File: src/rtl/countdown_timer.sv
// Loadable down-counter with a valid/ready start request and a held expiry
// event. The expiry event waits for its handshake and cannot be aborted.
module countdown_timer #(
    parameter int CounterWidth = 8
) (
    input  logic                    clk_i,
    input  logic                    rst_ni,
    input  logic                    start_valid_i,
    output logic                    start_ready_o,
    input  logic [CounterWidth-1:0] start_value_i,
    input  logic                    en_i,
    input  logic                    abort_i,
    output logic [CounterWidth-1:0] count_o,
    output logic                    busy_o,
    output logic                    expire_valid_o,
    input  logic                    expire_ready_i
);

    typedef enum logic [1:0] {
        ST_IDLE   = 2'd0,
        ST_RUN    = 2'd1,
        ST_EXPIRE = 2'd2
    } state_e;

    localparam logic [CounterWidth-1:0] CountZero = {CounterWidth{1'b0}};
    localparam logic [CounterWidth-1:0] CountOne  = CounterWidth'(1'b1);

    state_e                  state_r;
    state_e                  state_next_s;
    logic [CounterWidth-1:0] count_r;
    logic [CounterWidth-1:0] count_next_s;

    // State and count registers
    always_ff @(posedge clk_i or negedge rst_ni) begin
        if (!rst_ni) begin
            state_r <= ST_IDLE;
            count_r <= CountZero;
        end else begin
            state_r <= state_next_s;
            count_r <= count_next_s;
        end
    end

    // Next-state and next-count decode
    always_comb begin
        state_next_s = state_r;
        count_next_s = count_r;
        case (state_r)
            ST_IDLE: begin
                if (start_valid_i) begin
                    if (start_value_i == CountZero) begin
                        state_next_s = ST_EXPIRE;
                        count_next_s = CountZero;
                    end else begin
                        state_next_s = ST_RUN;
                        count_next_s = start_value_i;
                    end
                end else begin
                    state_next_s = ST_IDLE;
                end
            end
            ST_RUN: begin
                if (abort_i) begin
                    state_next_s = ST_IDLE;
                    count_next_s = CountZero;
                end else if (en_i) begin
                    // A zero count here is unreachable; treat it as expiry rather than wrap.
                    if (count_r <= CountOne) begin
                        state_next_s = ST_EXPIRE;
                        count_next_s = CountZero;
                    end else begin
                        count_next_s = count_r - CountOne;
                    end
                end else begin
                    state_next_s = ST_RUN;
                end
            end
            ST_EXPIRE: begin
                if (expire_ready_i) begin
                    state_next_s = ST_IDLE;
                end else begin
                    state_next_s = ST_EXPIRE;
                end
            end
            default: begin
                state_next_s = ST_IDLE;
                count_next_s = CountZero;
            end
        endcase
    end

    assign count_o        = count_r;
    assign start_ready_o  = (state_r == ST_IDLE);
    assign busy_o         = (state_r == ST_RUN);
    assign expire_valid_o = (state_r == ST_EXPIRE);

endmodule

File: config.mk
export PLATFORM = ihp-sg13g2
export DESIGN_NAME = countdown_timer
export DESIGN_NICKNAME = d
export VERILOG_FILES = /design/src/rtl/countdown_timer.sv
export SDC_FILE = /design/constraint.sdc
export NUM_CORES = 1
export LEC_CHECK = 0
export ABC_AREA = 1
export BUFFER_PORTS_ARGS = -buffer_cell sg13g2_buf_2
export CAP_MARGIN = 20
export CORE_AREA = 18 18 81 84
export CTS_CLUSTER_SIZE = 5
export DETAILED_ROUTE_END_ITERATION = 6
export DIE_AREA = 0 0 99 102
export GPL_TIMING_DRIVEN = 0
export PLACE_DENSITY = 0.57
export SYNTH_ARGS = -nofsm -noshare
export SYNTH_HDL_FRONTEND = slang
export SYNTH_SLANG_ARGS = --single-unit
File: constraint.sdc
create_clock -name clk_i -period 1.1 [get_ports clk_i]
set_input_delay 0 -clock clk_i [delete_from_list [all_inputs] [get_ports clk_i]]
set_output_delay 0 -clock clk_i [all_outputs]
set_load 0.05 [all_outputs]
==> results list, run 1 <==
- Die boundary height: 102 µm
- On the critical path, the stage with the largest delay is an instance of nor2b_2.
- Number of I/O pins: 25
- For this design the ratio of total power to cell area is 1260 nW/µm².
- The tool flagged a number of max-cap violations equal to 0.
* # H-tree levels: 1
- Of the total power, registers draw 0.447.
- Type of element capturing the critical path: flop
- The first detailed-routing pass took 4 iterations.
* Setup repair after global routing missed its margin: no
- By area the synthesized netlist is led by dfrbpq_1 41%, nand2_1 14%, nor2_1 11%.
* Largest net degree at the start of global routing: 9
- Clock-pin slew on the worst setup and hold paths: 60 ps
- Synth Area per Inst: 12.7 µm²
- Area added between synthesis and finish: 22.5%
- Once layout is complete, the cells apart from fillers number 123.
- Total leakage power: 161 nW
- After detailed routing, the number of vias per cell comes to 5.58.
- The share of the Yosys chip area taken by registers is 0.411.
- Delay contributed by the slowest stage of the critical path: 250 ps
* Number of buffers inserted by post-CTS setup repair: 0
- The routed layout has 686 vias.
- ANT cells: 0
- DRC: 0
- In the finished design, the share of the clock period the worst path needs comes to 0.903.
- Setup violations remaining at the end of the flow were counted as 0.
* GR Overflow Total: 0
- Cell type contributing the most total cell area after synthesis: dfrbpq_1
* Post-Syn Nets: 108
* Core ar.: 4010 µm²
- After floorplanning, the core was divided into 17 placement rows.
- Routed Antenna Nets: 0
- Clock skew on the completed layout was measured at 1.10 ps.
- For the finished layout, the period the worst path requires is 994 ps.
* Final RePlAce weighted congestion: 0.482
- The number of pins with negative max-slew slack in the final report is 0.
- Maximum fanout along the worst path: 7
* Category of the most critical setup path: reg2reg
- After the first detailed-routing iteration, the DRC count stood at 52.
- At the worst endpoint, the arrival time is 1030 ps.
* Share of the synthesized area in the top cell type: 0.411
* Fraction of final layout cells with drive strength greater than 1: 0.276
- For this run, the number of Yosys warnings is 1.
- The finished cells cover 1460 µm².
- Starting Density: 0.297
- The number of clock buffers added by TritonCTS is 3.
- Worst vdd rail ir drop: 8.29 mV
- Routed wire length: 2.72 mm
* Flip-flop cell with the highest count after synthesis: dfrbpq_1
* Final worst-path setup slack: 106 ps
- The flow inserted 0 tap cells.
- Across every metal layer, demand over resource in global routing totals 0.0403.
- Count of hold buffers inserted by post-cts repair: 0
- Summed over all nets, the half-perimeter wirelength after detailed placement is 2.19 mm.
- In this run the tightest slew margin relative to its limit is 0.880.
- Of the total power, combinational logic draws 0.481.
- Sw Share: 0.436
* Worst Tran Pin Value: 302 ps
- Pre-CTS worst setup slack: 129 ps
* Worst-case clock buffer depth: 2
- Input and output buffers added on the ports amount to 24.
- Wire length of the first global-routing pass: 4.32 mm
- Hold Crit Class: in2async
- Cells along the critical path: inv_4, nor3_2, nor2b_2, o21ai_1, a21oi_1
- The number of antenna violations at the first check in global routing came to 0.
- TritonCTS built the clock tree.
- For this design the total switching power over the nets is 0.803 mW.
- Yosys cell types: 19
* Endpoint required time on the critical path: 1140 ps
* Layout Nets: 139
- The number of global-route vias before repair came to 723.
- Maximum clock frequency: 1010 MHz
- After synthesis the netlist holds a flip-flop and latch count of 10.
* Mapped Cells: 94
* Placed Area: 1420 µm²
- Clock share of power: 0.072
- The hold violation total from the final report was 0.
- Cell internal power was estimated by the tool at 1.04 mW.
- Total placed cells including tap cells: 119
- CTS placed an instance of buf_2 at the clock tree root.
- The run finished with clean final reports.
- Area of the mapped netlist: 1190 µm²
* Post-CTS resize count: 0
- Sinks on Clock Net: 10
- The worst setup path is launched from a flop.
* Post-DR wirelength/cell: 22.1 µm
- In the final timing run, aggregate negative setup slack is 0 ps.
- The die covers 10,100 µm².
- Fill cells in the final layout number 284.
- Die outline width: 99 µm
- The number of max-fanout violations in the final report came to 0.
- Clock latency on the worst-skew pair, taken at its later pin, is 160 ps.
[worst paths after layout]
check                                  from    endpoint  slack [ps]  cells past startpoint
setup / recovery                 state_r[0]  count_o[1]         110                      5
hold / removal                       rst_ni  state_r[0]          20                      1
setup reg to reg                 state_r[0]  count_o[1]         110                      5
hold reg to reg                  count_o[7]  count_o[7]         310                      2
max in group asynchronous            rst_ni  count_o[2]         780                      2
min in group clk_i         start_value_i[0]  count_o[0]          50                      3
[worst max-delay path, delay by kind of cell (launching register included)]
kind | cells | cell delay [ps]
compound gates | 2 | 180
buf+inv | 1 | 50
flops | 1 | 240
simple gates | 2 | 400
[synth_stat cells (all sizes together), types with 2 or more instances]
master / count
nand2: 24
nor2: 19
a21oi: 13
dfrbpq: 10
inv: 8
nand2b: 4
o21ai: 4
nand3: 3
nor3: 3
a22oi: 2
nor2b: 2
[final cells by class]
type / instances / area (µm²) / share of cell area
inverters: 8 / 54.4 / 0.0373
multi-input cells: 76 / 648 / 0.443
repair buffers: 26 / 241 / 0.165
flip-flops and latches: 10 / 490 / 0.335
clock buffers: 3 / 27.2 / 0.0186
[state kept, by name, summed over array words and instances, names as in the netlist]
signal and flops:
state_r 2, count_o 8
[cell families after synthesis]
| logic type | synth area share |
|---|---|
| buffers and inverters | 0.0457 |
| xor gates and xnor gates | 0.0122 |
| AOI/OAI and AO/OA | 0.148 |
| DFF | 0.411 |
| and+or+nand+nor | 0.384 |
[power groups by stage]
stage	clock network [mW]	registers, mW	logic (mW)
floorplan	0	1.04	0.418
global placement	0	0.829	0.880
detailed placement	0	0.834	0.884
CTS	0.134	0.826	0.890
global route	0.159	0.841	0.965
finish	0.132	0.824	0.886
[per-stage QoR]
step | utilization | total power [mW] | hold slack, ps
finish | 0.364 | 1.84 | 20.7
global route | 0.364 | 1.96 | 7.19
CTS | 0.360 | 1.85 | 11.2
detailed placement | 0.353 | 1.72 | 189
global placement | 0.352 | 1.71 | 183
floorplan | - | 1.46 | 97.0
[cell usage in the layout (no fill, tap or decap)]
| cell | count |
|---|---|
| buf_2 | 27 |
| nand2_1 | 23 |
| nor2_1 | 18 |
| a21oi_1 | 13 |
| dfrbpq_1 | 10 |
| inv_1 | 6 |
| o21ai_1 | 4 |
| nand2b_1 | 3 |
| nand3_1 | 3 |
| inv_4 | 2 |
| nor3_1 | 2 |
| a22oi_1 | 2 |
| nor2b_1 | 1 |
| nor2_2 | 1 |
| nor3_2 | 1 |
| nor2b_2 | 1 |
| nand2b_2 | 1 |
| nand2_2 | 1 |
| nand3b_1 | 1 |
| xor2_1 | 1 |
| buf_1 | 1 |
| dlygate4sd3_1 | 1 |
[layer usage]
metal	share of wire	global-route usage	wire length, µm	vias up
Metal5	0	0	0	-
Metal2	0.52	0.0893	1410	300
Metal3	0.45	0.0702	1220	12
Metal1	-	-	-	374
Metal4	0.034	0.00329	93	0
(Power assumes the default switching activity.)
==> run 2, diff against run 1 <==
ABC_AREA = unset   (was 1)
PLACE_DENSITY = unset   (was 0.57)
==> run 2 against run 1 <==
Die area did not move. Register-to-register slack got worse by 20 ps. First-iteration DRC count rose by 37%. Via count fell by 1.5%. Sequential share of layout area rose by 0.17 points. Critical path depth rose by 2. Count of clock-buffer cells in the layout did not move. Clock power fell by 3%.
==> results list, run 2 <==
* Outcome: finished, final reports clean
- Cell-internal power: 1.04 mW (-0.15%)
- The worst hold path passes through 3 cells.
- Cell type contributing the most total cell area after synthesis: dfrbpq_1
- Final HPWL DP: 2.24 mm (+2.1%)
- Routed wire length: 2.72 mm (+0.22%)
- CTS Root Buffer Type: buf_2
- The DRC marker count from the first detailed-route iteration was 71 (+37%).
- Area added between synthesis and finish: 23.3%
- The height of the die is 102 µm (unchanged).
- The area of the core region is 4010 µm² (unchanged).
* R2R depth: 7 (+2)
* Count of endpoints failing setup in the final report: 0 (unchanged)
* Final worst-path setup slack: 84.4 ps (-21.9 ps)
* Tmin final: 1020 ps (+21.9 ps)
* Worst vdd rail ir drop: 4.60 mV (-44%)
- The initial cell density of the core came to 0.295 (-0.00226).
- Max reg flops: 8 (unchanged)
* Number of pins exceeding their max-slew limit in the final report: 0 (unchanged)
- Worst clock skew: 2.20 ps (+1.10 ps)
- The startpoint identified for the worst hold timing path is start_value_i[7].
- The maximum root-to-sink buffer count came to 2 (unchanged).
* Kind of start point of the critical path: flop
- Pins over their fanout limit: 0 (unchanged)
- The insertion delay to the later sink of the worst-skew pair is 160 ps (about the same).
- The layout net count came to 126 (-9.4%).
- Number of I/O pins: 25 (unchanged)
* Arrival time of the worst setup path: 1060 ps (+30 ps)
- Placed Area: 1420 µm² (-0.13%)
* Via Count: 676 (-1.5%)
* Number of antenna violations at the first check in global routing: 0 (unchanged)
* Setup repair after global routing missed its margin: no
- The net switching share of the total power came to 0.418 (-0.0181).
- The part of the total power dissipated in combinational logic was 0.471 (-0.010).
* Worst slew margin relative to its limit: 0.911 (+0.0317)
- The weighted congestion reported at the end of routability-driven placement is 0.508 (+5.3%).
* Hold Crit Class: in2reg
- Worst Tran Pin Value: 222 ps (-79.5 ps)
- Synth Area per Inst: 14.8 µm² (+17%)
* Sinks on Clock Net: 10 (unchanged)
* Total leakage power: 161 nW (-0.21%)
- Count of endpoints failing hold in the final timing report: 0 (unchanged)
* Maximum fanout along the worst path: 8 (+1)
- Reported net switching power: 0.744 mW (-7.3%)
- Pre-CTS worst setup slack: -26.0 ps (-155 ps)
- Endpoint required time on the critical path: 1150 ps (about the same)
* Sequential share of power: 0.457 (+0.010)
* Clock-pin slew on the worst setup and hold paths: 60 ps (about the same)
- Global Route Usage Sum: 0.0393 (-0.000939)
- The worst setup path is of the reg2reg kind.
- Counting instances in the post-synthesis netlist gives the leading cell types as 10 x dfrbpq_1, 9 x o21ai_1, 8 x nand2_1.
* Register-to-register setup slack: 80 ps (-20 ps)
- The number of warnings printed during yosys synthesis is 1 (unchanged).
- Die outline width: 99 µm (unchanged)
- Num CTS Buffers: 3 (unchanged)
- The portion of synthesized cell area occupied by the leading cell type is 0.414 (+0.00319).
- Area taken by multi-input logic gates: 622 µm² (-3.9%)
* Area of the die: 10,100 µm² (unchanged)
* GR Overflow Total: 0 (unchanged)
- The flip-flop and latch count after synthesis came to 10 (unchanged).
* CTS tree: built
- The max-capacitance violation count came to 0 (unchanged).
- The number of I/O port buffers came to 24 (unchanged).
* Yosys cell types: 27 (+8)
* Power per unit of standard cell area: 1220 nW/µm² (-3.1%)
- The share of cells above drive strength 1 came to 0.364 (+0.0872).
- The summed instance area of the synthesized netlist is 1180 µm² (-0.76%).
- The ratio of final minimum period to clock period was 0.923 (+0.0199).
* # H-tree levels: 1 (unchanged)
- Wire length of the first global-routing pass: 4.23 mm (-2.0%)
- Iteration count of the initial detailed-routing pass: 4 (unchanged)
* ANT cells: 0 (unchanged)
- Commonest non-fill, non-tap cell in the layout: buf_2
* Post-DR wirelength/cell: 24.7 µm (+12%)
- The net count of the mapped netlist is 94 (-13%).
- Among all flip-flop cells after synthesis, the most frequent one is dfrbpq_1.
* Mapped Cells: 80 (-15%)
- Hold path endpoint: count_o[7]
- Register area share after synthesis: 0.414 (+0.00319)
* Capture instance of the worst register-to-register path: count_o[5]
- The number of rows created at floorplan was 17 (unchanged).
- The clock network fraction of total power is 0.072 (about the same).
* Most common cell in the netlist: dfrbpq_1
* Maximum clock frequency: 985 MHz (-2.2%)
* Most frequent cells in the layout: 28 x buf_2, 9 x o21ai_1, 9 x dfrbpq_1
- Final instance area: 1460 µm² (-0.12%)
- Largest net degree at the start of global routing: 9 (unchanged)
- The average via count per standard cell is 6.15 (+10%).
- Total area of sequential cells: 492 µm² (+0.37%)
- The remaining number of nets flagged by the antenna check after routing is 0 (unchanged).
* Total number of tap cells: 0 (unchanged)
- DRC: 0 (unchanged)
* Fillers: 285 (+0.35%)
* Type of element capturing the critical path: flop
- In this run the critical register-to-register path is launched from state_r[1].
- The number of global-route vias before repair came to 697 (-3.6%).
- Synth top area cells: dfrbpq_1 41%, o21ai_1 6.9%, nand2_1 4.9%
[run 2: cell types whose count changed after synthesis, sizes merged, moves of 2 or more]
cell	previous run	this run
nand2	24	9
nor2	19	5
a21oi	13	7
and2	0	5
o21ai	4	9
nand2b	4	0
a22oi	2	5
nor4	0	3
a21o	0	2
buf	0	2
nand3	3	1
or2	0	2
or4	0	2
[run 2: power groups by stage]
| stage | combinational [mW] | clock [mW] | sequential, mW |
|---|---|---|---|
| after global placement | 0.816 | 0 | 0.818 |
| final | 0.839 | 0.128 | 0.815 |
| after detailed placement | 0.827 | 0 | 0.822 |
| after floorplan | 0.393 | 0 | 1.01 |
| after global routing | 0.907 | 0.150 | 0.836 |
| after CTS | 0.834 | 0.135 | 0.813 |
[run 2: per-stage QoR]
step	hold slack [ps]	std cells	total power, mW	setup TNS [ps]	utilization
final	7.25	110	1.78	0	0.364
after global routing	5.28	110	1.89	0	0.364
after CTS	3.81	109	1.78	0	0.360
after detailed placement	181	106	1.65	-38.6	0.353
after global placement	175	104	1.63	0	0.349
after floorplan	93.5	80	1.40	0	-
[run 2: layout make-up]
type                       instances  share of cell area
buffer                             2              0.0224
sequential                        10               0.337
inverter                           7              0.0261
timing repair buffer              27               0.169
multi-input combinational         61               0.427
clock buffer                       3              0.0187
[run 2: critical path, stage by stage, from the launching register on]
cell and delay, ps:
dfrbpq_2 220, or3_1 170, a22oi_1 140, buf_8 120, buf_4 110, nor2_2 50, a21oi_2 50, o21ai_1 40
[run 2: repair_timing]
action	in CTS	in global routing
hold buffers	0	0
pin swaps	0	2
resized for setup	1	2
setup buffers	0	1
setup endpoints to repair	5	5
[run 2: kinds of logic (layout without fill, tap and decap cells)]
family	Yosys count	after routing	share of synthesized area
xor+xnor	1	1	0.0123
simple gates	36	36	0.307
compound gates	24	24	0.207
flops	10	10	0.414
buf+inv	9	39	0.0598
[run 2: how the worst max path moves through the flow]
stage	from	endpoint	slack, ps	depth (start not counted)
2_1_floorplan	state_r[0]	count_o[2]	70	5
3_3_place_gp	state_r[0]	count_o[1]	140	5
3_5_place_dp	state_r[1]	count_o[5]	-30	7
4_1_cts	state_r[0]	count_o[7]	20	6
5_1_grt	state_r[1]	count_o[6]	30	6
6_report	state_r[1]	count_o[5]	80	7
[run 2: routing by layer]
layer / global-route usage / wire length [µm] / up-vias
Metal5: 0 / 0 / -
Metal4: 0 / 84 / 0
Metal3: 0.0661 / 1300 / 20
Metal2: 0.0936 / 1330 / 302
Metal1: - / - / 354
==> run 3, diff against run 2 <==
ABC_AREA = 1   (was unset)
CTS_CLUSTER_SIZE = unset   (was 5)
==> run 3 against run 2 <==
Flip-flop and latch count is the same. Global-route usage is essentially flat. Utilization grew 0.63 points. Non-clock buffer count is the same. Critical endpoint is now count_o[3]. Largest cell class unchanged. Highest routed layer unchanged.
==> results list, run 3 (synthesis results as in run 1) <==
- Die outline width: 99 µm (unchanged)
- Area of the die: 10,100 µm² (unchanged)
- Wire length of the first global-routing pass: 4.31 mm (+1.7%)
* Final Core Density: 0.370 (+0.00634)
* Routed Antenna Nets: 0 (unchanged)
* Post-DR wirelength/cell: 21.3 µm (-14%)
- Worst-skew pair later-pin latency: 170 ps (about the same)
- The area used by multi-input combinational logic is 648 µm² (+4.1%).
- The critical path's largest stage delay came to 240 ps (+20 ps).
* Pins over their fanout limit: 0 (unchanged)
* Num rows: 17 (unchanged)
* DRC: 0 (unchanged)
- Num CTS Buffers: 3 (unchanged)
* CTS Root Buffer Type: buf_2
* Global Route Usage Sum: 0.0396 (+0.000313)
* Sinks on Clock Net: 10 (unchanged)
* Number of I/O pins: 25 (unchanged)
- Slowest CP cell: dfrbpq_1
- The data required time of the worst path was 1150 ps (about the same).
- Tmin final: 1000 ps (-12.1 ps)
- The maximum clock frequency came to 997 MHz (+1.2%).
- Maximum fanout along the worst path: 6 (-2)
- R2R depth: 6 (-1)
* Startpoint of the worst hold path: start_value_i[7]
* Hold path cells: 3 (unchanged)
* Final HPWL DP: 2.18 mm (-2.7%)
* Placed Area: 1420 µm² (+0.13%)
* Launch point of the worst path: state_r[0]
* Worst vdd rail ir drop: 8.54 mV (+86%)
* Die boundary height: 102 µm (unchanged)
- Fraction of final layout cells with drive strength greater than 1: 0.278 (-0.0859)
- For hold timing, the worst endpoint is count_o[7].
- Worst Tran Pin Value: 290 ps (+67.9 ps)
- Number of antenna violations at the first check in global routing: 0 (unchanged)
* Worst-case clock buffer depth: 2 (unchanged)
* Max reg flops: 8 (unchanged)
- The number of I/O port buffers came to 24 (unchanged).
* Commonest non-fill, non-tap cell in the layout: buf_2
* GR Overflow Total: 0 (unchanged)
* Arrival time of the worst setup path: 1050 ps (about the same)
- Final-layout worst hold slack: 13.1 ps (+5.83 ps)
* Fillers: 272 (-4.6%)
- The largest net degree at the start of global routing came to 9 (unchanged).
* Total area of sequential cells: 490 µm² (-0.37%)
- Clock-pin slew on the worst setup and hold paths: 60 ps (about the same)
- Type of element capturing the critical path: flop
* Kind of start point of the critical path: flop
- Final instance area: 1480 µm² (+1.7%)
- The initial cell density of the core was 0.297 (+0.00226).
- Count of endpoints failing hold in the final timing report: 0 (unchanged)
- The DRC marker count from the first detailed-route iteration was 31 (-56%).
* Via Count: 658 (-2.7%)
- The average via count per standard cell is 5.22 (-15%).
- Category of the most critical setup path: reg2reg
- Startpoint of the lowest-slack register-to-register path: state_r[0]
* Total Power: 1.85 mW (+3.7%)
* Hold Crit Class: in2reg
* ANT cells: 0 (unchanged)
- Capture instance of the worst register-to-register path: count_o[3]
- Count of endpoints failing setup in the final report: 0 (unchanged)
- Most frequent cells in the layout: 28 x buf_2, 23 x nand2_1, 18 x nor2_1
- The count of H-tree levels built during CTS is 1 (unchanged).
* Total number of tap cells: 0 (unchanged)
* Post-Route Setup TNS: 0 ps (unchanged)
- Final RePlAce weighted congestion: 0.509 (+0.20%)
- Worst slew margin relative to its limit: 0.884 (-0.0271)
* Register-to-register setup slack: 100 ps (about the same)
- Layout Nets: 142 (+13%)
- The leakage power was 162 nW (+0.96%).
* Setup repair after global routing missed its margin: no
* Iteration count of the initial detailed-routing pass: 4 (unchanged)
- Power per unit of standard cell area: 1240 nW/µm² (+1.9%)
* CTS tree: built
- The number of global-route vias before repair came to 682 (-2.2%).
* Area added between synthesis and finish: 24.5%
- Number of pins exceeding their max-slew limit in the final report: 0 (unchanged)
- The final clock skew is 7.13 ps (+4.93 ps).
- The run finished with clean final reports.
- The ratio of final minimum period to clock period is 0.912 (-0.0110).
- Routed wire length: 2.68 mm (-1.5%)
- The max-capacitance violation count was 0 (unchanged).
- The critical path goes through inv_4, nor3_2, nor2b_2, buf_2, nand2_1, a21oi_1.
- The area of the core region came to 4010 µm² (unchanged).
- The number of gates resized after CTS came to 0 (-1).
[run 3: changes by cell type in the layout (fill, tap and decap cells not counted), sizes merged, moves of 3 or more]
cell / previous run / this run
nand2b: 0 / 4
o21ai: 9 / 4
a21oi: 7 / 13
nor2: 5 / 19
nor4: 3 / 0
nand2: 9 / 24
a22oi: 5 / 2
and2: 5 / 0
[run 3: what timing repair did]
item                                    in CTS  in global routing
hold buffers                                 0                  1
hold endpoints to repair                     0                  2
setup buffers                                0                  3
endpoints found under the setup margin       0                  1
[run 3: worst max-delay path: cells and delay by family (launching register included)]
kind | cells | cell delay, ps
buf+inv | 2 | 170
flops | 1 | 240
simple gates | 3 | 410
compound gates | 1 | 70
[run 3: how the worst max path moves through the flow]
stage / slack, ps / depth (start not counted) / endpoint
global route: 20 / 6 / count_o[3]
finish: 100 / 6 / count_o[3]
floorplan: 80 / 3 / count_o[1]
detailed placement: 160 / 5 / count_o[0]
global placement: 180 / 5 / count_o[2]
CTS: 140 / 5 / count_o[2]
[run 3: through the flow]
| stage | worst slack [ps] | instances |
|---|---|---|
| after CTS | 135 | 122 |
| after global routing | 18.3 | 126 |
| after floorplan | 81.7 | 94 |
| after detailed placement | 160 | 119 |
| after global placement | 183 | 118 |
| final | 96.5 | 126 |
[run 3: final cells by class]
type / count / area share
sequential: 10 / 0.330
inverter: 8 / 0.0367
timing repair buffer: 29 / 0.178
multi-input combinational: 76 / 0.436
clock buffer: 3 / 0.0183
[run 3: metal layers]
metal,global-route usage,up-vias,routed length [µm]
Metal1,-,378,-
Metal3,0.0658,4,1210
Metal5,0,-,0
Metal2,0.0954,276,1430
Metal4,0,0,36
[run 3: power by group]
group	total [mW]	internal, mW	switching (mW)
clock network	0.131	0.0543	0.0764
logic	0.890	0.286	0.603
registers	0.827	0.707	0.120
total	1.85	1.05	0.800
